This run uses the IHP SG13G2 PDK with a modified .lib file. The gates' delay, capacitance and power values were changed, so the results differ from those of the original IHP SG13G2. The other PDK files (.lef, .gds, wire RC) are unchanged.

--- src/rtl/feather_pkg.sv ---
`default_nettype none
// ============================================================================
// Module   : feather_pkg
// Purpose  : Shared types and constants for the load/store-multiple sequencer.
// Revision : 1.0  initial release
// ============================================================================
package feather_pkg;

  typedef enum logic [1:0] {
    IDLE = 2'd0,
    XFER = 2'd1,
    WB   = 2'd2,
    DONE = 2'd3
  } ldm_state_t;

  localparam int WORD_BYTES = 4;

  typedef logic [3:0] reg_idx_t;

endpackage
`default_nettype wire

--- src/rtl/reg_list_scan.sv ---
`default_nettype none
// ============================================================================
// Module   : reg_list_scan
// Purpose  : Combinational scan of a 16-bit register list: lowest set index,
//            any-set flag and population count.
// Revision : 1.0  initial release
// ============================================================================
module reg_list_scan
  import feather_pkg::*;
(
  input  logic [15:0] list_i,
  output reg_idx_t    idx_o,
  output logic        any_o,
  output logic [4:0]  cnt_o
);

  always_comb begin
    idx_o = '0;
    cnt_o = '0;
    // Walk downward so the lowest set bit is the last one to overwrite idx_o.
    for (int k = 15; k >= 0; k--) begin
      if (list_i[k]) begin
        idx_o = reg_idx_t'(k);
      end
      cnt_o = cnt_o + 5'(list_i[k]);
    end
  end

  assign any_o = |list_i;

endmodule
`default_nettype wire

--- src/rtl/ldm_stm_sequencer.sv ---
`default_nettype none
// ============================================================================
// Module   : ldm_stm_sequencer
// Purpose  : Load/store-multiple sequencer; walks a register list issuing one
//            word beat per register. Base writeback needs LDM_STM_WRITEBACK_EN.
// Revision : 1.0  initial release
// ============================================================================
module ldm_stm_sequencer
  import feather_pkg::*;
#(
  parameter int N = 32
) (
  input  logic         clk,
  input  logic         rst_n,
  input  logic         start_i,
  input  logic         is_load_i,
  input  logic [15:0]  reg_list_i,
  input  logic [3:0]   base_reg_i,
  input  logic [N-1:0] base_addr_i,
  input  logic         up_i,
  input  logic         pre_i,
  input  logic         writeback_i,
  output logic         busy_o,
  output logic         done_o,
  output logic [3:0]   rf_rd_addr_o,
  input  logic [N-1:0] rf_rd_data_i,
  output logic [3:0]   rf_wr_addr_o,
  output logic [N-1:0] rf_wr_data_o,
  output logic         rf_we_o,
  output logic         mem_req_o,
  output logic         mem_we_o,
  output logic [N-1:0] mem_addr_o,
  output logic [N-1:0] mem_wdata_o,
  input  logic         mem_ready_i,
  input  logic [N-1:0] mem_rdata_i
);

  ldm_state_t   state_q, state_d;
  logic [15:0]  list_q, list_d;
  logic [N-1:0] addr_q, addr_d;
  logic         is_load_q, is_load_d;

  logic [15:0]  w_scan_list;
  reg_idx_t     w_idx;
  logic         w_any;
  logic [4:0]   w_cnt;
  logic [N-1:0] w_off;
  logic [N-1:0] w_start;

  // In IDLE the scanner sizes the incoming list; afterwards it picks the next register.
  assign w_scan_list = (state_q == IDLE) ? reg_list_i : list_q;

  reg_list_scan u_scan (
    .list_i (w_scan_list),
    .idx_o  (w_idx),
    .any_o  (w_any),
    .cnt_o  (w_cnt)
  );

  assign w_off = N'({w_cnt, 2'b00});

  always_comb begin
    case ({up_i, pre_i})
      2'b10:   w_start = base_addr_i;
      2'b11:   w_start = base_addr_i + N'(WORD_BYTES);
      2'b00:   w_start = base_addr_i - w_off + N'(WORD_BYTES);
      default: w_start = base_addr_i - w_off;
    endcase
  end

`ifdef LDM_STM_WRITEBACK_EN
  logic [N-1:0] final_q, final_d;
  reg_idx_t     base_reg_q, base_reg_d;
  logic         wb_q, wb_d;
  logic [N-1:0] w_final;

  assign w_final = up_i ? (base_addr_i + w_off) : (base_addr_i - w_off);

  always_ff @(posedge clk or negedge rst_n) begin
    if (!rst_n) begin
      final_q    <= '0;
      base_reg_q <= '0;
      wb_q       <= 1'b0;
    end else begin
      final_q    <= final_d;
      base_reg_q <= base_reg_d;
      wb_q       <= wb_d;
    end
  end
`else
  logic unused_cfg;
  assign unused_cfg = writeback_i ^ (^base_reg_i);
`endif

  always_ff @(posedge clk or negedge rst_n) begin
    if (!rst_n) begin
      state_q   <= IDLE;
      list_q    <= '0;
      addr_q    <= '0;
      is_load_q <= 1'b0;
    end else begin
      state_q   <= state_d;
      list_q    <= list_d;
      addr_q    <= addr_d;
      is_load_q <= is_load_d;
    end
  end

  always_comb begin
    state_d      = state_q;
    list_d       = list_q;
    addr_d       = addr_q;
    is_load_d    = is_load_q;
`ifdef LDM_STM_WRITEBACK_EN
    final_d      = final_q;
    base_reg_d   = base_reg_q;
    wb_d         = wb_q;
`endif
    done_o       = 1'b0;
    rf_rd_addr_o = '0;
    rf_wr_addr_o = '0;
    rf_wr_data_o = '0;
    rf_we_o      = 1'b0;
    mem_req_o    = 1'b0;
    mem_we_o     = 1'b0;
    mem_addr_o   = '0;
    mem_wdata_o  = '0;

    case (state_q)
      IDLE: begin
        if (start_i) begin
          if (w_any) begin
            state_d   = XFER;
            list_d    = reg_list_i;
            addr_d    = w_start;
            is_load_d = is_load_i;
`ifdef LDM_STM_WRITEBACK_EN
            final_d    = w_final;
            base_reg_d = base_reg_i;
            // A load that overwrites the base register keeps the loaded value.
            wb_d       = writeback_i & ~(is_load_i & reg_list_i[base_reg_i]);
`endif
          end else begin
            state_d = DONE;
          end
        end
      end
      XFER: begin
        mem_req_o  = 1'b1;
        mem_addr_o = addr_q;
        mem_we_o   = ~is_load_q;
        if (is_load_q) begin
          rf_we_o      = mem_ready_i;
          rf_wr_addr_o = w_idx;
          rf_wr_data_o = mem_rdata_i;
        end else begin
          rf_rd_addr_o = w_idx;
          mem_wdata_o  = rf_rd_data_i;
        end
        if (mem_ready_i) begin
          list_d = list_q & (list_q - 16'd1);
          addr_d = addr_q + N'(WORD_BYTES);
          if (list_d == 16'd0) begin
`ifdef LDM_STM_WRITEBACK_EN
            state_d = wb_q ? WB : DONE;
`else
            state_d = DONE;
`endif
          end
        end
      end
`ifdef LDM_STM_WRITEBACK_EN
      WB: begin
        rf_we_o      = 1'b1;
        rf_wr_addr_o = base_reg_q;
        rf_wr_data_o = final_q;
        state_d      = DONE;
      end
`endif
      DONE: begin
        done_o  = 1'b1;
        state_d = IDLE;
      end
      default: state_d = IDLE;
    endcase
  end

  assign busy_o = (state_q != IDLE);

endmodule
`default_nettype wire

--- config.mk ---
export PLATFORM = ihp-sg13g2
export DESIGN_NAME = ldm_stm_sequencer
export DESIGN_NICKNAME = d
export VERILOG_FILES = /design/src/rtl/feather_pkg.sv /design/src/rtl/reg_list_scan.sv /design/src/rtl/ldm_stm_sequencer.sv
export SDC_FILE = /design/constraint.sdc
export NUM_CORES = 1
export LEC_CHECK = 0
export BUFFER_PORTS_ARGS = -buffer_cell sg13g2_buf_2
export CORE_ASPECT_RATIO = 1.5
export CORE_MARGIN = 30
export CORE_UTILIZATION = 50
export DETAILED_ROUTE_END_ITERATION = 7
export LIB_FILES = /design/modified/sg13g2_stdcell_typ_1p20V_25C.lib
export PLACE_DENSITY = 0.79
export SYNTH_ARGS = -nofsm -noshare
export SYNTH_HDL_FRONTEND = slang
export SYNTH_SLANG_ARGS = --single-unit
--- constraint.sdc ---
create_clock -name clk -period 8.8 [get_ports clk]
set_clock_uncertainty 0.15 [all_clocks]
set_input_delay 0.88 -clock clk [delete_from_list [all_inputs] [get_ports clk]]
set_output_delay 0.88 -clock clk [all_outputs]
set_load 0.03 [all_outputs]
--- ihp-sg13g2_excerpts/config.mk ---
# Some lines of ihp-sg13g2/config.mk
# A value set with ?= is a default, which the design's own settings replace.
export DONT_USE_CELLS += \
sg13g2_lgcp_1 \
sg13g2_sighold \
sg13g2_slgcp_1 \
sg13g2_dfrbp_2
export MIN_ROUTING_LAYER    ?= Metal2
export MAX_ROUTING_LAYER    ?= Metal5
--- ihp-sg13g2_excerpts/tech.lef ---
# Some lines of ihp-sg13g2/lef/sg13g2_tech.lef
LAYER Metal1
  TYPE ROUTING ;
  DIRECTION HORIZONTAL ;
  PITCH 0.42 ;
  WIDTH 0.16 ;
END Metal1
LAYER Metal2
  TYPE ROUTING ;
  DIRECTION VERTICAL ;
  PITCH 0.48 ;
  WIDTH 0.20 ;
END Metal2
LAYER Metal3
  TYPE ROUTING ;
  DIRECTION HORIZONTAL ;
  PITCH 0.42 ;
  WIDTH 0.20 ;
END Metal3
LAYER Metal4
  TYPE ROUTING ;
  DIRECTION VERTICAL ;
  PITCH 0.48 ;
  WIDTH 0.20 ;
END Metal4
LAYER Metal5
  TYPE ROUTING ;
  DIRECTION HORIZONTAL ;
  PITCH 0.42 ;
  WIDTH 0.20 ;
END Metal5
# Some lines of ihp-sg13g2/lef/sg13g2_stdcell.lef
SITE CoreSite
  CLASS CORE ;
  SIZE 0.48 BY 3.78 ;
END CoreSite
--- ihp-sg13g2_excerpts/setRC.tcl ---
# Some lines of ihp-sg13g2/setRC.tcl
# Resistance in kohm and capacitance in pF, per um of wire. Final timing uses extracted values instead.
set_layer_rc -layer Metal2 -resistance 2.53519E-03 -capacitance 1.69121E-04
set_layer_rc -layer Metal3 -resistance 1.54329E-03 -capacitance 1.82832E-04
set_layer_rc -layer Metal4 -resistance 6.31424E-04 -capacitance 1.66454E-04
set_layer_rc -layer Metal5 -resistance 6.84051E-04 -capacitance 8.57431E-05
set_wire_rc -signal -resistance 2.07259E-03 -capacitance 1.73072E-04
set_wire_rc -clock -resistance 2.48603E-03 -capacitance 1.44812E-04
--- ihp-sg13g2_excerpts/modified/cells.lib ---
/* Modified .lib (not the original IHP SG13G2 values) */
/* Excerpt of the modified library that the flow read. It holds, for a selection of cell families,
   the type with the most total area after synthesis of run 1. It also covers part of the worst
   setup path after layout of run 1. Some of that path's arcs have their delay table, with only the
   index points near the path's slews and loads. Of an arc's conditions, only those that set its
   delay on the path are kept. The other tables are samples, cut to their first index points.
   Everything else is left out. */
/* /design/modified/sg13g2_stdcell_typ_1p20V_25C.lib (modified) */
library (sg13g2_stdcell_typ_1p20V_25C) {
  delay_model : table_lookup;
  capacitive_load_unit (1,pf);
  leakage_power_unit : "1pW";
  time_unit : "1ns";
  voltage_unit : "1V";
  nom_voltage : 1.2;
  power_lut_template (POWER_7x7ds1) {
    variable_1 : input_transition_time;
    variable_2 : total_output_net_capacitance;
  }
  lu_table_template (TIMING_DELAY_7x7ds1) {
    variable_1 : input_net_transition;
    variable_2 : total_output_net_capacitance;
  }
  power_lut_template (passive_POWER_7x1ds1) {
    variable_1 : input_transition_time;
  }
  cell (sg13g2_a21oi_1) {
    area : 9.072;
    cell_leakage_power : 128.214;
    pin (Y) {
      direction : "output";
      function : "!((A1*A2)+B1)";
    }
    pin (A1) {
      direction : "input";
      capacitance : 0.00220016;
    }
    pin (A2) {
      direction : "input";
      capacitance : 0.00222613;
    }
    pin (B1) {
      direction : "input";
      capacitance : 0.00210115;
    }
  }
  cell (sg13g2_a21oi_2) {
    area : 14.5152;
    pin (Y) {
      direction : "output";
      function : "!((A1*A2)+B1)";
      timing () {
        related_pin : "A1";
        timing_sense : negative_unate;
        timing_type : combinational;
        cell_fall (TIMING_DELAY_7x7ds1) {
          index_1 ("0.0966, 0.174, 0.3294");
          index_2 ("0.001, 0.0468");
          values ( \
            "0.117889, 0.324971", \
            "0.149231, 0.393105", \
            "0.192304, 0.501104" \
          );
        }
      }
    }
    pin (A1) {
      direction : "input";
      capacitance : 0.00424352;
    }
    pin (A2) {
      direction : "input";
      capacitance : 0.0044386;
    }
    pin (B1) {
      direction : "input";
      capacitance : 0.00411728;
    }
  }
  cell (sg13g2_and2_1) {
    area : 9.072;
    cell_leakage_power : 222.928;
    pin (X) {
      direction : "output";
      function : "(A*B)";
      timing () {
        related_pin : "A";
        timing_sense : positive_unate;
        timing_type : combinational;
        cell_rise (TIMING_DELAY_7x7ds1) {
          index_1 ("0.0186, 0.0966, 0.174");
          index_2 ("0.001, 0.0234");
          values ( \
            "0.0875127, 0.178308", \
            "0.130003, 0.222083", \
            "0.157887, 0.251057" \
          );
        }
      }
      internal_power () {
        related_pin : "B";
        rise_power (POWER_7x7ds1) {
          index_1 ("0.0186, 0.0966");
          index_2 ("0.001, 0.0234");
          values ( \
            "0.00985339, 0.0103609", \
            "0.00954252, 0.00999682" \
          );
        }
      }
    }
    pin (A) {
      direction : "input";
      capacitance : 0.0022883;
    }
    pin (B) {
      direction : "input";
      capacitance : 0.00228251;
    }
  }
  cell (sg13g2_buf_1) {
    area : 7.2576;
    cell_leakage_power : 115.833;
    pin (X) {
      direction : "output";
      function : "A";
      internal_power () {
        related_pin : "A";
        rise_power (POWER_7x7ds1) {
          index_1 ("0.0186, 0.0966");
          index_2 ("0.001, 0.0234, 0.039");
          values ( \
            "0.0054287, 0.0058182, 0.0058082", \
            "0.0051709, 0.00549015, 0.00556311" \
          );
        }
      }
    }
    pin (A) {
      direction : "input";
      capacitance : 0.00153911;
    }
  }
  cell (sg13g2_buf_2) {
    area : 9.072;
    pin (X) {
      direction : "output";
      function : "A";
      timing () {
        related_pin : "A";
        timing_sense : positive_unate;
        timing_type : combinational;
        cell_rise (TIMING_DELAY_7x7ds1) {
          index_1 ("0.0186, 0.0966");
          index_2 ("0.001, 0.0468");
          values ( \
            "0.0667213, 0.15018", \
            "0.111275, 0.19602" \
          );
        }
      }
    }
    pin (A) {
      direction : "input";
      capacitance : 0.0017811;
    }
  }
  cell (sg13g2_dfrbpq_1) {
    area : 48.9888;
    cell_leakage_power : 469.675;
    pin (Q) {
      direction : "output";
      function : "IQ";
      timing () {
        related_pin : "CLK";
        timing_sense : non_unate;
        timing_type : rising_edge;
        cell_rise (TIMING_DELAY_7x7ds1) {
          index_1 ("0.0186, 0.0966");
          index_2 ("0.001, 0.0234");
          values ( \
            "0.242284, 0.343412", \
            "0.300519, 0.402538" \
          );
        }
      }
    }
    pin (CLK) {
      direction : "input";
      capacitance : 0.00221574;
      internal_power () {
        rise_power (passive_POWER_7x1ds1) {
          index_1 ("0.0186, 0.0966");
          values ( \
            "0.0108259, 0.0104473" \
          );
        }
      }
    }
    pin (D) {
      direction : "input";
      capacitance : 0.0011357;
    }
    pin (RESET_B) {
      direction : "input";
      capacitance : 0.00406933;
    }
    ff (IQ,IQN) {
      clear : "RESET_B'";
      clocked_on : "CLK";
      next_state : "D";
    }
  }
  cell (sg13g2_inv_1) {
    area : 5.4432;
    cell_leakage_power : 112.146;
    pin (Y) {
      direction : "output";
      function : "!(A)";
      timing () {
        related_pin : "A";
        timing_sense : negative_unate;
        timing_type : combinational;
        cell_rise (TIMING_DELAY_7x7ds1) {
          index_1 ("0.0186, 0.0966, 0.174");
          index_2 ("0.001, 0.0234, 0.039");
          values ( \
            "0.0211816, 0.0874438, 0.131981", \
            "0.0410284, 0.1312, 0.177512", \
            "0.0509431, 0.165861, 0.217574" \
          );
        }
      }
    }
    pin (A) {
      direction : "input";
      capacitance : 0.00283878;
    }
  }
  cell (sg13g2_mux2_1) {
    area : 18.144;
    cell_leakage_power : 302.997;
    pin (X) {
      direction : "output";
      function : "(!S*A0)+(S*A1)";
      timing () {
        related_pin : "S";
        timing_sense : negative_unate;
        timing_type : combinational;
        when : "(A0 * !A1)";
        cell_rise (TIMING_DELAY_7x7ds1) {
          index_1 ("0.174, 0.3294, 0.6408");
          index_2 ("0.001, 0.0234, 0.039");
          values ( \
            "0.284883, 0.40134, 0.474618", \
            "0.334266, 0.450831, 0.524214", \
            "0.402555, 0.51952, 0.592912" \
          );
        }
      }
    }
    pin (A0) {
      direction : "input";
      capacitance : 0.00244688;
    }
    pin (A1) {
      direction : "input";
      capacitance : 0.00253846;
    }
    pin (S) {
      direction : "input";
      capacitance : 0.00444427;
    }
  }
  cell (sg13g2_nand2_1) {
    area : 7.2576;
    cell_leakage_power : 86.9328;
    pin (Y) {
      direction : "output";
      function : "!(A*B)";
    }
    pin (A) {
      direction : "input";
      capacitance : 0.00227988;
    }
    pin (B) {
      direction : "input";
      capacitance : 0.00235271;
    }
  }
  cell (sg13g2_nand4_1) {
    area : 10.8864;
    pin (Y) {
      direction : "output";
      function : "!(A*B*C*D)";
      timing () {
        related_pin : "C";
        timing_sense : negative_unate;
        timing_type : combinational;
        cell_fall (TIMING_DELAY_7x7ds1) {
          index_1 ("0.0186, 0.0966, 0.174, 0.3294");
          index_2 ("0.001, 0.0234");
          values ( \
            "0.133039, 0.431952", \
            "0.176131, 0.482331", \
            "0.206242, 0.526126", \
            "0.250718, 0.604785" \
          );
        }
      }
    }
    pin (A) {
      direction : "input";
      capacitance : 0.00226811;
    }
    pin (B) {
      direction : "input";
      capacitance : 0.00237817;
    }
    pin (C) {
      direction : "input";
      capacitance : 0.00239297;
    }
    pin (D) {
      direction : "input";
      capacitance : 0.00236948;
    }
  }
  cell (sg13g2_nor2_1) {
    area : 7.2576;
    cell_leakage_power : 81.265;
    pin (Y) {
      direction : "output";
      function : "!(A+B)";
      timing () {
        related_pin : "A";
        timing_sense : negative_unate;
        timing_type : combinational;
        cell_rise (TIMING_DELAY_7x7ds1) {
          index_1 ("0.0186, 0.0966");
          index_2 ("0.001, 0.0234, 0.039");
          values ( \
            "0.0423674, 0.174646, 0.265323", \
            "0.0662667, 0.20608, 0.297062" \
          );
        }
      }
    }
    pin (A) {
      direction : "input";
      capacitance : 0.00209807;
    }
    pin (B) {
      direction : "input";
      capacitance : 0.00201415;
    }
  }
  cell (sg13g2_o21ai_1) {
    area : 9.072;
    cell_leakage_power : 110.177;
    pin (Y) {
      direction : "output";
      function : "!((A1+A2)*B1)";
      timing () {
        related_pin : "B1";
        timing_sense : negative_unate;
        timing_type : combinational;
        when : "(!A1 * A2)";
        cell_fall (TIMING_DELAY_7x7ds1) {
          index_1 ("0.6408, 1.263");
          index_2 ("0.001, 0.0234");
          values ( \
            "0.160977, 0.553819", \
            "0.198164, 0.72932" \
          );
        }
      }
    }
    pin (A1) {
      direction : "input";
      capacitance : 0.00252866;
    }
    pin (A2) {
      direction : "input";
      capacitance : 0.00250545;
    }
    pin (B1) {
      direction : "input";
      capacitance : 0.00240722;
    }
  }
  cell (sg13g2_or2_1) {
    area : 9.072;
    cell_leakage_power : 132.129;
    pin (X) {
      direction : "output";
      function : "(A+B)";
    }
    pin (A) {
      direction : "input";
      capacitance : 0.00170344;
    }
    pin (B) {
      direction : "input";
      capacitance : 0.00158501;
    }
  }
  cell (sg13g2_or3_1) {
    area : 12.7008;
    pin (X) {
      direction : "output";
      function : "(A+B+C)";
      timing () {
        related_pin : "C";
        timing_sense : positive_unate;
        timing_type : combinational;
        cell_rise (TIMING_DELAY_7x7ds1) {
          index_1 ("0.0966, 0.174");
          index_2 ("0.001, 0.0234");
          values ( \
            "0.101912, 0.175635", \
            "0.126962, 0.201988" \
          );
        }
      }
    }
    pin (A) {
      direction : "input";
      capacitance : 0.00179002;
    }
    pin (B) {
      direction : "input";
      capacitance : 0.00174406;
    }
    pin (C) {
      direction : "input";
      capacitance : 0.00165813;
    }
  }
  cell (sg13g2_xnor2_1) {
    area : 14.5152;
    cell_leakage_power : 171.395;
    pin (Y) {
      direction : "output";
      function : "!(A^B)";
      timing () {
        related_pin : "A";
        timing_sense : non_unate;
        timing_type : combinational;
        cell_rise (TIMING_DELAY_7x7ds1) {
          index_1 ("0.3294, 0.6408");
          index_2 ("0.001, 0.0234");
          values ( \
            "0.184039, 0.446223", \
            "0.227518, 0.565484" \
          );
        }
      }
    }
    pin (A) {
      direction : "input";
      capacitance : 0.00590288;
    }
    pin (B) {
      direction : "input";
      capacitance : 0.00534273;
    }
  }
}
Results with the modified .lib:
# Word-level counts from Yosys, hierarchy flattened
# Cells that the tools add are included.
totals:
  register_bits: 51
  word_cells: 88
  out_inout_bits: 109
  inputBits: 124
op_classes:
  reduce_logical: 9
  addsub: 20
  n_eq_ne: 8
  bitwise_logic: 2
  muxes: 45
ops:
  columns: ["operator", "n"]
  rows:
  - ["32-bit two-way mux", 8]
  - ["32-bit by 3-bit adder with 32-bit output (second input constant)", 3]
  - ["32-bit one-hot mux with 3 select lines", 1]
  - ["4-bit two-way mux", 20]
  - ["5-bit by 1-bit adder with 5-bit output", 14]
  - ["16-bit two-way mux", 4]
  - ["32-bit one-hot mux with 2 select lines", 1]
  - ["16-bit one-hot mux with 2 select lines", 1]
  - ["32-bit by 7-bit subtractor with 32-bit output", 1]
  - ["16-bit bitwise AND", 1]
  - ["16-bit logical NOT", 1]
  - ["16-bit OR reduction", 1]
  - ["16-bit by 1-bit subtractor with 16-bit output (second input constant)", 1]
  - ["2-bit two-way mux", 4]
  - ["2-bit equality test (second input constant)", 3]
  - ["2-bit != test (second input constant)", 3]
  - ["3-bit AND reduction", 2]
  - ["1-bit two-way mux", 5]
  - ["2-bit logical NOT", 2]
  - ["2-bit one-hot mux with 2 select lines", 1]
  - ["4-bit AND reduction", 1]
  - ["2-bit nonzero test", 2]
  - ["1-bit by 1-bit adder with 2-bit output", 1]
  - ["2-bit by 1-bit equality test with 1-bit output (second input constant)", 1]
  - ["2 further kinds", 2]

# Logic depth before layout (Yosys ltp)
# Gate-level depths: netlist of run 1.
logic_depth:
  word_depth: 23
  mapped_depth: 30
  ltp_nobuf: 20

# Cells and area by module
# Synthesis of run 1 repeated with hierarchy kept, for this count alone.
unflattened:
  hier_cells: 1163
  hier_area_um2: 13312.8
modules_own_cells:
  columns: ["mod", "seq_area_each_um2", "cells_per_inst", "area_each_um2", "n_inst"]
  rows:
  - ["ldm_stm_sequencer", 2498.4, 994, 11618.2, 1]
  - ["reg_list_scan", 0.0, 169, 1694.6, 1]

# Worst setup path after synthesis of run 1
# Ideal clock, no wire load.
synth_path:
  kind: "input -> register"
  startpoint: "input reg_list_i[15]"
  endpoint: "register addr_q[22]"
  path_buffers: 3
  arrival_ns: 5.964
  setup_ns: 0.250
  path_slack_ns: 2.436
  required_ns: 8.400
  cell_stages: 22
  cell_sequence: "buf_2 > xor2_1 > or3_1 > nand4_1 > xnor2_1 > xnor2_1 > xnor2_1 > a21o_2 > nand3_1 > a21oi_1 > xor2_1 > a221oi_1 > o21ai_1 > buf_2 > a21oi_2 > mux2_1 > buf_8 > nand4_1 > mux2_1 > xnor2_1 > nand2_1 > a221oi_1"
synth_between:
  elab_chain_cells: 22
  word_cells_on_any_way: 25
  classes_between: "17 x add/sub; 1 x eq/ne; 5 x mux; 2 x reduce/logical"
synth_lines:
  columns: ["element", "line", "text"]
  rows:
  - ["from (decl)", "ldm_stm_sequencer.sv:17", "input logic [15:0] reg_list_i,"]
  - ["16-bit two-way mux (*)", "ldm_stm_sequencer.sv:51", "assign w_scan_list = (state_q == IDLE) ? reg_list_i : list_q;"]
  - ["1-bit by 1-bit adder with 2-bit output", "reg_list_scan.sv:25", "cnt_o = cnt_o + 5'(list_i[k]);"]
  - ["5-bit by 1-bit adder with 5-bit output (14 in a row)", "reg_list_scan.sv:25", null]
  - ["32-bit by 7-bit subtractor with 32-bit output", "ldm_stm_sequencer.sv:66, ldm_stm_sequencer.sv:67", null]
  - ["32-bit by 3-bit adder with 32-bit output", "ldm_stm_sequencer.sv:66", "2'b00: w_start = base_addr_i - w_off + N'(WORD_BYTES);"]
  - ["32-bit one-hot mux with 3 select lines", "ldm_stm_sequencer.sv:63", "case ({up_i, pre_i})"]
  - ["32-bit two-way mux", "ldm_stm_sequencer.sv:132", "if (w_any) begin"]
  - ["32-bit two-way mux", "ldm_stm_sequencer.sv:131", "if (start_i) begin"]
  - ["32-bit one-hot mux with 2 select lines", "ldm_stm_sequencer.sv:129", "case (state_q)"]
  - ["to (signal assigned)", "ldm_stm_sequencer.sv:104", "addr_q <= addr_d;"]
  - ["to (decl)", "ldm_stm_sequencer.sv:40", "logic [N-1:0] addr_q, addr_d;"]
# Every way passes the cells marked *; elsewhere a longest branch is shown, timed or not. The select of a mux whose other input is x is not followed.
# A chain may end at the register's enable or synchronous reset.

# Worst setup path after layout of run 1
layout_path:
  startpoint: "input reg_list_i[14]"
  endpoint: "register addr_q[22]"
# The elaborated chain is that of the path after synthesis.

# The excerpt's cells in the synthesized netlist of run 1
synth_cells_by_type:
  columns: ["lib_cell", "n", "area_um2"]
  rows:
  - ["dfrbpq_1", 51, 2498.4]
  - ["buf_1", 154, 1117.7]
  - ["and2_1", 119, 1079.6]
  - ["o21ai_1", 109, 988.8]
  - ["xnor2_1", 54, 783.8]
  - ["nor2_1", 102, 740.3]
  - ["nand2_1", 87, 631.4]
  - ["mux2_1", 33, 598.8]
  - ["a21oi_1", 64, 580.6]
  - ["inv_1", 64, 348.4]
  - ["nand4_1", 29, 315.7]
  - ["or2_1", 20, 181.4]
  - ["or3_1", 8, 101.6]
  - ["a21oi_2", 6, 87.1]
  - ["buf_2", 6, 54.4]
  - ["other types (22)", 322, 3658.3]
  - ["all cells", 1228, 13766.3]

# Slew, load and delay along the final worst setup path of run 1
# Loads are pin plus wire capacitance. Wire resistance can move a delay away from a plain table lookup.
layout_launch:
  kind: "input -> register"
  port_arrival_ns: 0.8800
layout_arcs:
  columns: ["lib_cell", "arc", "edges", "wire_delay_in_ns", "input_transition_ns", "load_cap_pF", "arc_delay_ns", "t_out_ns"]
  rows:
  - ["buf_2", "A->X", "rise->rise", 0.0003, 0.0006, 0.0316, 0.1114, 0.9917]
  - ["xor2_1", "A->X", "rise->rise", 0.0010, 0.0869, 0.0083, 0.2224, 1.2151]
  - ["or3_1", "C->X", "rise->rise", 0.0001, 0.1449, 0.0119, 0.1539, 1.3691]
  - ["nand4_1", "C->Y", "rise->fall", 0.0001, 0.0655, 0.0107, 0.2903, 1.6595]
  - ["xnor2_1", "B->Y", "fall->rise", 0.0001, 0.2634, 0.0222, 0.4152, 2.0749]
  - ["xnor2_1", "A->Y", "rise->rise", 0.0003, 0.3664, 0.0208, 0.4282, 2.5034]
  - ["xnor2_1", "A->Y", "rise->fall", 0.0003, 0.3522, 0.0070, 0.2471, 2.7508]
  - ["a221oi_1", "B2->Y", "fall->rise", 0.0001, 0.1418, 0.0244, 0.6695, 3.4204]
  - ["o21ai_1", "B1->Y", "rise->fall", 0.0005, 0.6631, 0.0072, 0.2726, 3.6935]
  - ["nand2_1", "B->Y", "fall->rise", 0.0000, 0.2458, 0.0065, 0.1742, 3.8677]
  - ["xnor2_1", "B->Y", "rise->rise", 0.0001, 0.1302, 0.0347, 0.4481, 4.3159]
  - ["a221oi_1", "A1->Y", "rise->fall", 0.0003, 0.5066, 0.0160, 0.5394, 4.8555]
  - ["o21ai_1", "A2->Y", "fall->rise", 0.0002, 0.4038, 0.0024, 0.2770, 5.1327]
  - ["buf_1", "A->X", "rise->rise", 0.0000, 0.2013, 0.0333, 0.2420, 5.3748]
  - ["a21oi_2", "A1->Y", "rise->fall", 0.0013, 0.1689, 0.0234, 0.2653, 5.6414]
  - ["mux2_1", "S->X", "fall->rise", 0.0003, 0.1956, 0.0294, 0.4365, 6.0782]
  - ["nand4_1", "C->Y", "rise->fall", 0.0003, 0.2165, 0.0157, 0.4339, 6.5124]
  - ["mux2_1", "S->X", "fall->rise", 0.0002, 0.3770, 0.0059, 0.3702, 6.8828]
  - ["xnor2_1", "B->Y", "rise->rise", 0.0000, 0.0753, 0.0032, 0.1482, 7.0310]
  - ["nand2_1", "B->Y", "rise->fall", 0.0000, 0.0981, 0.0056, 0.1370, 7.1680]
  - ["a221oi_1", "B2->Y", "fall->rise", 0.0001, 0.1134, 0.0029, 0.2930, 7.4610]
layout_path_end:
  arrival_ns: 7.4611
  required_ns: 8.5775
  path_slack_ns: 1.1164

Results with the modified .lib:
==> results.sh, run 1 <==
export IMPL_status="finished, final reports clean"
export IMPL_synth_distinct_cells=37
export IMPL_hold_class="flop to flop"
export IMPL_die_y_microns=263
export IMPL_hold_path_depth=2
export IMPL_viasPerCell=6.75
export IMPL_syn_nets=1352
export IMPL_drtAntennaViolNets=0
export IMPL_post_cts_setup_buffer_count=0
export IMPL_rsz0062_at_grt="false"
export IMPL_syn_area_sq_um=13800
export IMPL_finalCritPeriodShare=0.873
export IMPL_drv_slew=0
export IMPL_clkLatencyLatePin_ns=0.20
export IMPL_dieArea_sq_um=51500
export IMPL_grt_pass1_vias=8336
export IMPL_drv_cap=0
export IMPL_rows=53
export IMPL_htree_levels=3
export IMPL_ff2ff_path_depth=22
export IMPL_numClockSinks=51
export IMPL_period_minus_slack_ns=7.68
export IMPL_ys_seq_area_frac=0.181
export IMPL_grt_max_degree=9
export IMPL_netlist_instances=1228
export IMPL_initial_core_util=0.510
export IMPL_worstMarginPinSlew_ns=0.679
export IMPL_hold_buffers=0
export IMPL_path_class="input pin to flop"
export IMPL_synth_top_area_share=0.181
export IMPL_num_vias=9419
export IMPL_synth_top_area_cell="dfrbpq_1"
export IMPL_arrival_ns=7.46
export IMPL_synth_main_ff_cell="dfrbpq_1"
export IMPL_start_kind="input pin"
export IMPL_fmaxAchievable_ghz=0.130
export IMPL_nets=1516
export IMPL_area_growth_pct=12.4
export IMPL_tapCellCount=0
export IMPL_cts_tree="done"
export IMPL_layout_drive_gt1_share=0.183
export IMPL_multi_input_area_sq_um=9610
export IMPL_fillers=1622
export IMPL_drv_fanout=0
export IMPL_dr_pass1_iters=5
export IMPL_root_buffer="buf_8"
export IMPL_grt_overflow=0
export IMPL_dp_hpwl_mm=36.7
export IMPL_antenna_found_initial=0
export IMPL_cts_resized=0
export IMPL_drtIter0Drc=899
export IMPL_synth_avg_cell_area_sq_um=11.2
export IMPL_max_slew_margin=0.729
export IMPL_clock_path_buffers=2
export IMPL_finalWirelength_mm=42.7
export IMPL_yosys_warnings=1
export IMPL_yosysMostFrequentCell="buf_1"
export IMPL_grt_total_usage=0.106
export IMPL_drc=0
export IMPL_grt_pass1_wl_mm=62.4
export IMPL_ios=233
export IMPL_ys_ff_latch=51
export IMPL_finalSetupTns_ns=0
export IMPL_setup_violations=0
export IMPL_die_w_microns=195
export IMPL_cp_max_fo=8
export IMPL_finalHoldViolCount=0
export IMPL_antenna_cells=0
export IMPL_end_kind="flop"
export IMPL_port_buffers=227
export IMPL_synthTopCellsByCount="buf_1, and2_1, o21ai_1"
export IMPL_wire_per_inst_microns=30.6
export IMPL_clk_pin_slew_ns=0.04
export IMPL_gp_congestion=0.708
export IMPL_register_area_sq_um=2500
export IMPL_cts_made_buffers=9
export IMPL_required_ns=8.58
export IMPL_netlist_top_cells_area="dfrbpq_1, buf_1, and2_1, o21ai_1, xnor2_1"
export IMPL_core_area_sq_um=27000
## worst max-delay path: stages
cell and delay (ns):
buf_2 0.11, xor2_1 0.22, or3_1 0.15, nand4_1 0.29, xnor2_1 0.42, xnor2_1 0.43
xnor2_1 0.25, a221oi_1 0.67, o21ai_1 0.27, nand2_1 0.17, xnor2_1 0.45, a221oi_1 0.54
o21ai_1 0.28, buf_1 0.24, a21oi_2 0.27, mux2_1 0.44, nand4_1 0.43, mux2_1 0.37
xnor2_1 0.15, nand2_1 0.14, a221oi_1 0.29
## cell type report
cell class / count / area share
flip-flops and latches: 51 / 0.161
repair buffers: 319 / 0.176
clock buffers: 14 / 0.0184
inverters: 65 / 0.0232
multi-input cells: 946 / 0.621
## cells by family after synthesis
logic type,synth area share
AOI/OAI and AO/OA,0.191
xor gates and xnor gates,0.0728
DFF,0.181
and+or+nand+nor,0.382
buffers and inverters,0.121
muxes,0.0518
## layout by cell type (no fill, tap or decap), types with 8 or more instances in the layout
master    netlist  routed
buf_2           6     227
and2_1        119     119
o21ai_1       109     109
nor2_1        102     102
buf_1         154      92
nand2_1        87      87
nor3_1         69      69
inv_1          64      64
a21oi_1        64      64
nand3_1        55      55
xnor2_1        54      54
dfrbpq_1       51      51
a22oi_1        35      35
mux2_1         33      33
nand4_1        29      29
a21o_1         26      26
nor4_1         21      21
or2_1          20      20
nand2b_1       17      17
a221oi_1       17      17
xor2_1         15      15
nor2b_1        13      13
and4_1         12      12
nand3b_1       12      12
and3_1         10      10
buf_8           5       9
or3_1           8       8
## path summary, 6_finish.rpt
| path | slack, ns | endpoint | start |
|---|---|---|---|
| hold / removal | 0.35 | addr_q[6] | addr_q[6] |
| setup / recovery | 1.12 | addr_q[22] | reg_list_i[14] |
| max in group asynchronous | 6.63 | addr_q[25] | rst_n |
| hold reg to reg | 0.35 | addr_q[6] | addr_q[6] |
| setup reg to reg | 1.17 | addr_q[22] | state_q[0] |
| min in group asynchronous | 0.83 | addr_q[9] | rst_n |
## sequential cells by signal (all words and copies together), names as in the netlist
name / flops
list_q: 16
is_load_q: 1
state_q: 2
addr_q: 32
## per-stage QoR
| step | hold WS (ns) | instance area, sq um | utilization | std cells | setup WS [ns] |
|---|---|---|---|---|---|
| after CTS | 0.344 | 15500 | 0.573 | 1395 | 1.27 |
| final | 0.351 | 15500 | 0.573 | 1395 | 1.12 |
| after floorplan | 0.283 | 13800 | - | 1228 | 2.44 |
| after global routing | 0.401 | 15500 | 0.573 | 1395 | 0.370 |
| after detailed placement | 0.327 | 15200 | 0.562 | 1381 | 1.07 |
| after global placement | 0.316 | 15200 | 0.562 | 1381 | 1.27 |
## metal layers
metal   wire length [microns]  vias up  GRT usage  share of wire
Metal1                      -     4523          -              -
Metal2                  21400     4396      0.287           0.50
Metal3                  17500      498      0.150           0.41
Metal4                   3770        2    0.00549          0.088
Metal5                      2        -          0       0.000047
Power of run 1 is not shown: default switching activity piles up to over one toggle a cycle in this logic, so the estimate is an artifact.
==> run 2, diff against run 1 <==
--- a/config.mk
+++ b/config.mk
@@ -11,7 +11,7 @@
 export CORE_UTILIZATION = 50
 export DETAILED_ROUTE_END_ITERATION = 7
 export LIB_FILES = /design/modified/sg13g2_stdcell_typ_1p20V_25C.lib
-export PLACE_DENSITY = 0.79
+export PLACE_DENSITY = 0.82
 export SYNTH_ARGS = -nofsm -noshare
 export SYNTH_HDL_FRONTEND = slang
 export SYNTH_SLANG_ARGS = --single-unit
==> constraint.sdc (replaced) <==
create_clock -name clk -period 6.8 [get_ports clk]
set_clock_uncertainty 0.15 [all_clocks]
set_input_delay 1.02 -clock clk [delete_from_list [all_inputs] [get_ports clk]]
set_output_delay 1.02 -clock clk [all_outputs]
set_load 0.03 [all_outputs]
Results with the modified .lib:
==> results.sh, run 2 (synthesized netlist as in run 1, its figures left out) <==
export IMPL_drtIter0Drc=923
export IMPL_area_growth_pct=14.1
export IMPL_fmaxAchievable_ghz=0.155
export IMPL_grt_pass1_vias=8240
export IMPL_largest_register_ffs=32
export IMPL_clk_pin_slew_ns=0.03
export IMPL_tapCellCount=0
export IMPL_r2r_slack_ns=0.57
export IMPL_drv_slew=0
export IMPL_port_buffers=227
export IMPL_num_vias=9473
export IMPL_dieArea_sq_um=51500
export IMPL_drv_fanout=0
export IMPL_drtAntennaViolNets=0
export IMPL_worstMarginPinSlew_ns=0.472
export IMPL_status="finished, final reports clean"
export IMPL_fin_ws_ns=0.335
export IMPL_crit_family="simple AND/OR/NAND/NOR gates"
export IMPL_setup_violations=0
export IMPL_final_common_cell="buf_2"
export IMPL_finalSetupTns_ns=0
export IMPL_grt_pass1_wl_mm=61.5
export IMPL_dr_pass1_iters=5
export IMPL_r2r_start="state_q[0]"
export IMPL_drv_cap=0
export IMPL_cts_tree="done"
export IMPL_metal2_length_mm=21.4
export IMPL_arrival_ns=6.31
export IMPL_max_stage_delay_ns=0.41
export IMPL_path_class="input pin to flop"
export IMPL_grt_overflow=0
export IMPL_cp_common_cell="buf_2"
export IMPL_end_kind="flop"
export IMPL_finish_utilization=0.581
export IMPL_finalWirelength_mm=42.8
export IMPL_die_y_microns=263
export IMPL_period_minus_slack_ns=6.46
export IMPL_cp_buffers_inverters=5
export IMPL_whs_ns=0.349
export IMPL_route_metal4_wl_mm=3.84
export IMPL_layout_drive_gt1_share=0.188
export IMPL_core_area_sq_um=27000
export IMPL_mostFrequentLayoutCells="buf_2, and2_1, buf_1, o21ai_1, nor2_1"
export IMPL_gp_congestion=0.713
export IMPL_ios=233
export IMPL_rows=53
export IMPL_wl_metal3_mm=17.5
export IMPL_crit_start="reg_list_i[15]"
export IMPL_hold_class="flop to flop"
export IMPL_crit_chain="buf_2 > xor2_1 > or3_1 > nand4_1 > xnor2_1 > xnor2_1 > buf_2 > xnor2_1 > a21o_1 > nand3_1 > buf_2 > a21oi_2 > xor2_1 > a221oi_1 > buf_2 > o21ai_1 > buf_1 > a21oi_2 > mux2_2 > nand4_1 > nand2b_2 > mux4_1 > nor4_2 > o21ai_1"
export IMPL_start_kind="input pin"
export IMPL_dp_hpwl_mm=36.7
export IMPL_htree_levels=3
export IMPL_cts_made_buffers=9
export IMPL_die_w_microns=195
export IMPL_hold_start="addr_q[15]"
export IMPL_crit_slowest_cell="mux2_2"
export IMPL_top_regs="addr_q: 32 flops, list_q: 16 flops, state_q: 2 flops"
export IMPL_cp_max_fo=7
export IMPL_grt_total_usage=0.105
export IMPL_clkLatencyLatePin_ns=0.20
export IMPL_max_slew_margin=0.812
export IMPL_viasPerCell=6.66
export IMPL_dp_slack_ns=-0.0836
export IMPL_antenna_found_initial=0
export IMPL_nets=1544
export IMPL_grt_max_degree=9
export IMPL_largest_register="addr_q"
export IMPL_numClockSinks=51
export IMPL_fillers=1659
export IMPL_antenna_cells=0
export IMPL_finalHoldViolCount=0
export IMPL_finalCritPeriodShare=0.951
export IMPL_drc=0
export IMPL_initial_core_util=0.510
export IMPL_root_buffer="buf_8"
export IMPL_clock_path_buffers=2
export IMPL_wire_per_inst_microns=30.1
export IMPL_required_ns=6.65
## run 2: cell count changes in the layout (fill, tap and decap cells not counted), sizes merged
cell  before  now
buf      333  361
## run 2: final cells by class
type | count | area [sq um] | area share
Clock buffer | 14 | 285 | 0.0181
Inverter | 65 | 359 | 0.0229
Multi-Input combinational cell | 946 | 9620 | 0.612
Sequential cell | 51 | 2500 | 0.159
Timing Repair Buffer | 347 | 2950 | 0.188
## run 2: worst paths after layout
kind                                    to  cells after the start
max in group asynchronous        addr_q[5]                      5
min in group asynchronous        addr_q[1]                      1
worst max-delay path            addr_q[25]                     24
worst min-delay path            addr_q[15]                      2
worst max register to register  addr_q[25]                     24
worst min register to register  addr_q[15]                      2
## run 2: through the flow
stage | std cells | instance area (sq um)
floorplan | 1228 | 13800
global placement | 1396 | 15300
detailed placement | 1396 | 15300
CTS | 1410 | 15600
global route | 1423 | 15700
finish | 1423 | 15700
## run 2: tightest hold or removal path, stage by stage (launching register included)
cell and delay [ns]:
dfrbpq_1 0.30, nor2_1 0.08, a21oi_1 0.06
## run 2: timing repair
action	4_1_cts	5_1_grt
hold endpoints to repair	0	0
setup buffers	0	13
endpoints found under the setup margin	0	22
gates resized for setup	0	4
hold buffers	0	0
## run 2: metal layers
metal,share of wire,track usage,vias to the layer above
Metal1,-,-,4589
Metal4,0.090,0.00558,6
Metal5,0.00044,0,-
Metal2,0.50,0.283,4346
Metal3,0.41,0.148,532
Power of run 2 is left out for the same reason.
==> run 3, diff against run 2 <==
--- a/config.mk
+++ b/config.mk
@@ -11,7 +11,7 @@
 export CORE_UTILIZATION = 50
 export DETAILED_ROUTE_END_ITERATION = 7
 export LIB_FILES = /design/modified/sg13g2_stdcell_typ_1p20V_25C.lib
-export PLACE_DENSITY = 0.82
+export PLACE_DENSITY = 0.85
 export SYNTH_ARGS = -nofsm -noshare
 export SYNTH_HDL_FRONTEND = slang
 export SYNTH_SLANG_ARGS = --single-unit
Results with the modified .lib:
==> results.sh, run 3 (synthesized netlist as in run 1, its figures left out) <==
export IMPL_initial_core_util=0.510
export IMPL_arrival_ns=6.35
export IMPL_fillers=1618
export IMPL_clkLatencyLatePin_ns=0.19
export IMPL_nets=1559
export IMPL_hold_class="flop to flop"
export IMPL_max_slew_margin=0.773
export IMPL_core_area_sq_um=27000
export IMPL_ff2ff_path_depth=25
export IMPL_rows=53
export IMPL_die_w_microns=195
export IMPL_root_buffer="buf_8"
export IMPL_wl_metal3_mm=17.7
export IMPL_dieArea_sq_um=51500
export IMPL_antenna_found_initial=0
export IMPL_required_ns=6.61
export IMPL_worstMarginPinSlew_ns=0.570
export IMPL_period_minus_slack_ns=6.53
export IMPL_grt_overflow=0
export IMPL_largest_register="addr_q"
export IMPL_mostFrequentLayoutCells="buf_2, buf_1, and2_1, o21ai_1, nor2_1"
export IMPL_path_class="input pin to flop"
export IMPL_start_kind="input pin"
export IMPL_grt_pass1_vias=8486
export IMPL_port_buffers=227
export IMPL_cts_made_buffers=9
export IMPL_htree_levels=3
export IMPL_grt_total_usage=0.106
export IMPL_gp_congestion=0.705
export IMPL_finalWirelength_mm=43.0
export IMPL_die_y_microns=263
export IMPL_end_kind="flop"
export IMPL_largest_register_ffs=32
export IMPL_dr_pass1_iters=5
export IMPL_cp_max_fo=7
export IMPL_hold_path_depth=2
export IMPL_clk_pin_slew_ns=0.03
export IMPL_ios=233
export IMPL_numClockSinks=51
export IMPL_multi_input_area_sq_um=9620
export IMPL_top_regs="addr_q: 32 flops, list_q: 16 flops, state_q: 2 flops"
export IMPL_clock_path_buffers=2
export IMPL_tapCellCount=0
export IMPL_drtAntennaViolNets=0
export IMPL_wire_per_inst_microns=29.9
export IMPL_setup_violations=0
export IMPL_metal2_length_mm=20.6
export IMPL_finalHoldViolCount=0
export IMPL_cts_tree="done"
export IMPL_drv_fanout=0
export IMPL_antenna_cells=0
export IMPL_status="finished, final reports clean"
export IMPL_layout_drive_gt1_share=0.186
export IMPL_register_area_sq_um=2500
export IMPL_hold_buffers=0
export IMPL_finalCritPeriodShare=0.961
export IMPL_finalSetupTns_ns=0
export IMPL_dp_hpwl_mm=37.0
export IMPL_drv_slew=0
export IMPL_drc=0
export IMPL_area_growth_pct=14.9
export IMPL_rsz0062_at_grt="true"
export IMPL_viasPerCell=6.74
export IMPL_drtIter0Drc=889
export IMPL_route_metal4_wl_mm=4.67
export IMPL_final_common_cell="buf_2"
export IMPL_drv_cap=0
export IMPL_num_vias=9687
export IMPL_fmaxAchievable_ghz=0.153
export IMPL_grt_pass1_wl_mm=62.6
export IMPL_grt_max_degree=9
## run 3: cell count changes in the layout (fill, tap and decap cells not counted)
cell,delta
a21o_1,-1
a21o_2,+1
and4_1,+1
and4_2,-1
buf_1,+17
buf_2,-2
mux2_1,-1
mux2_2,+1
nand2_1,-1
nand2_2,+1
## run 3: path summary, 6_finish.rpt
path | start | end | slack [ns]
min in group asynchronous | rst_n | addr_q[15] | 0.95
max reg2reg | state_q[0] | addr_q[8] | 0.44
min reg2reg | addr_q[22] | addr_q[22] | 0.36
min | addr_q[22] | addr_q[22] | 0.36
max | reg_list_i[15] | addr_q[8] | 0.27
max in group asynchronous | rst_n | addr_q[25] | 4.65
## run 3: routing by layer
metal,up-vias,track usage,share of wire
Metal1,4607,-,-
Metal2,4414,0.282,0.48
Metal3,656,0.151,0.41
Metal4,10,0.00807,0.11
Metal5,-,0,0.0011
## run 3: layout make-up
type                            instances  share of cell area
Multi-Input combinational cell        946               0.608
Timing Repair Buffer                  362               0.193
Sequential cell                        51               0.158
Inverter                               65              0.0227
Clock buffer                           14              0.0180
## run 3: timing repair
item | CTS | global route
endpoints found under the setup margin | 0 | 23
setup buffers | 0 | 25
gates resized for setup | 0 | 6
## run 3: through the flow
step           instances  hold WS (ns)  cell area, sq um  worst slack [ns]  utilization
6_report            1438         0.363             15800             0.267        0.585
5_1_grt             1438         0.406             15800           -0.0619        0.585
4_1_cts             1413         0.354             15600             0.112        0.578
3_5_place_dp        1399         0.340             15300           -0.0736        0.567
3_3_place_gp        1399         0.311             15300            0.0547        0.567
2_1_floorplan       1228         0.283             13800             0.296            -
## run 3: critical path, cell delays in order
cell and delay [ns]:
buf_2 0.11, xor2_1 0.20, nand3_1 0.24, nand4_1 0.16
buf_1 0.14, xnor2_1 0.20, xnor2_1 0.20, buf_2 0.15
xnor2_1 0.14, a221oi_1 0.45, o21ai_1 0.27, nand2_1 0.17
xnor2_1 0.19, buf_1 0.22, mux2_1 0.33, mux2_1 0.22
a21o_1 0.33, nand4_1 0.14, buf_2 0.14, buf_1 0.15
nor2_1 0.11, mux2_1 0.21, a221oi_1 0.37, xor2_1 0.29
o21ai_1 0.20
Power of run 3 is left out for the same reason.
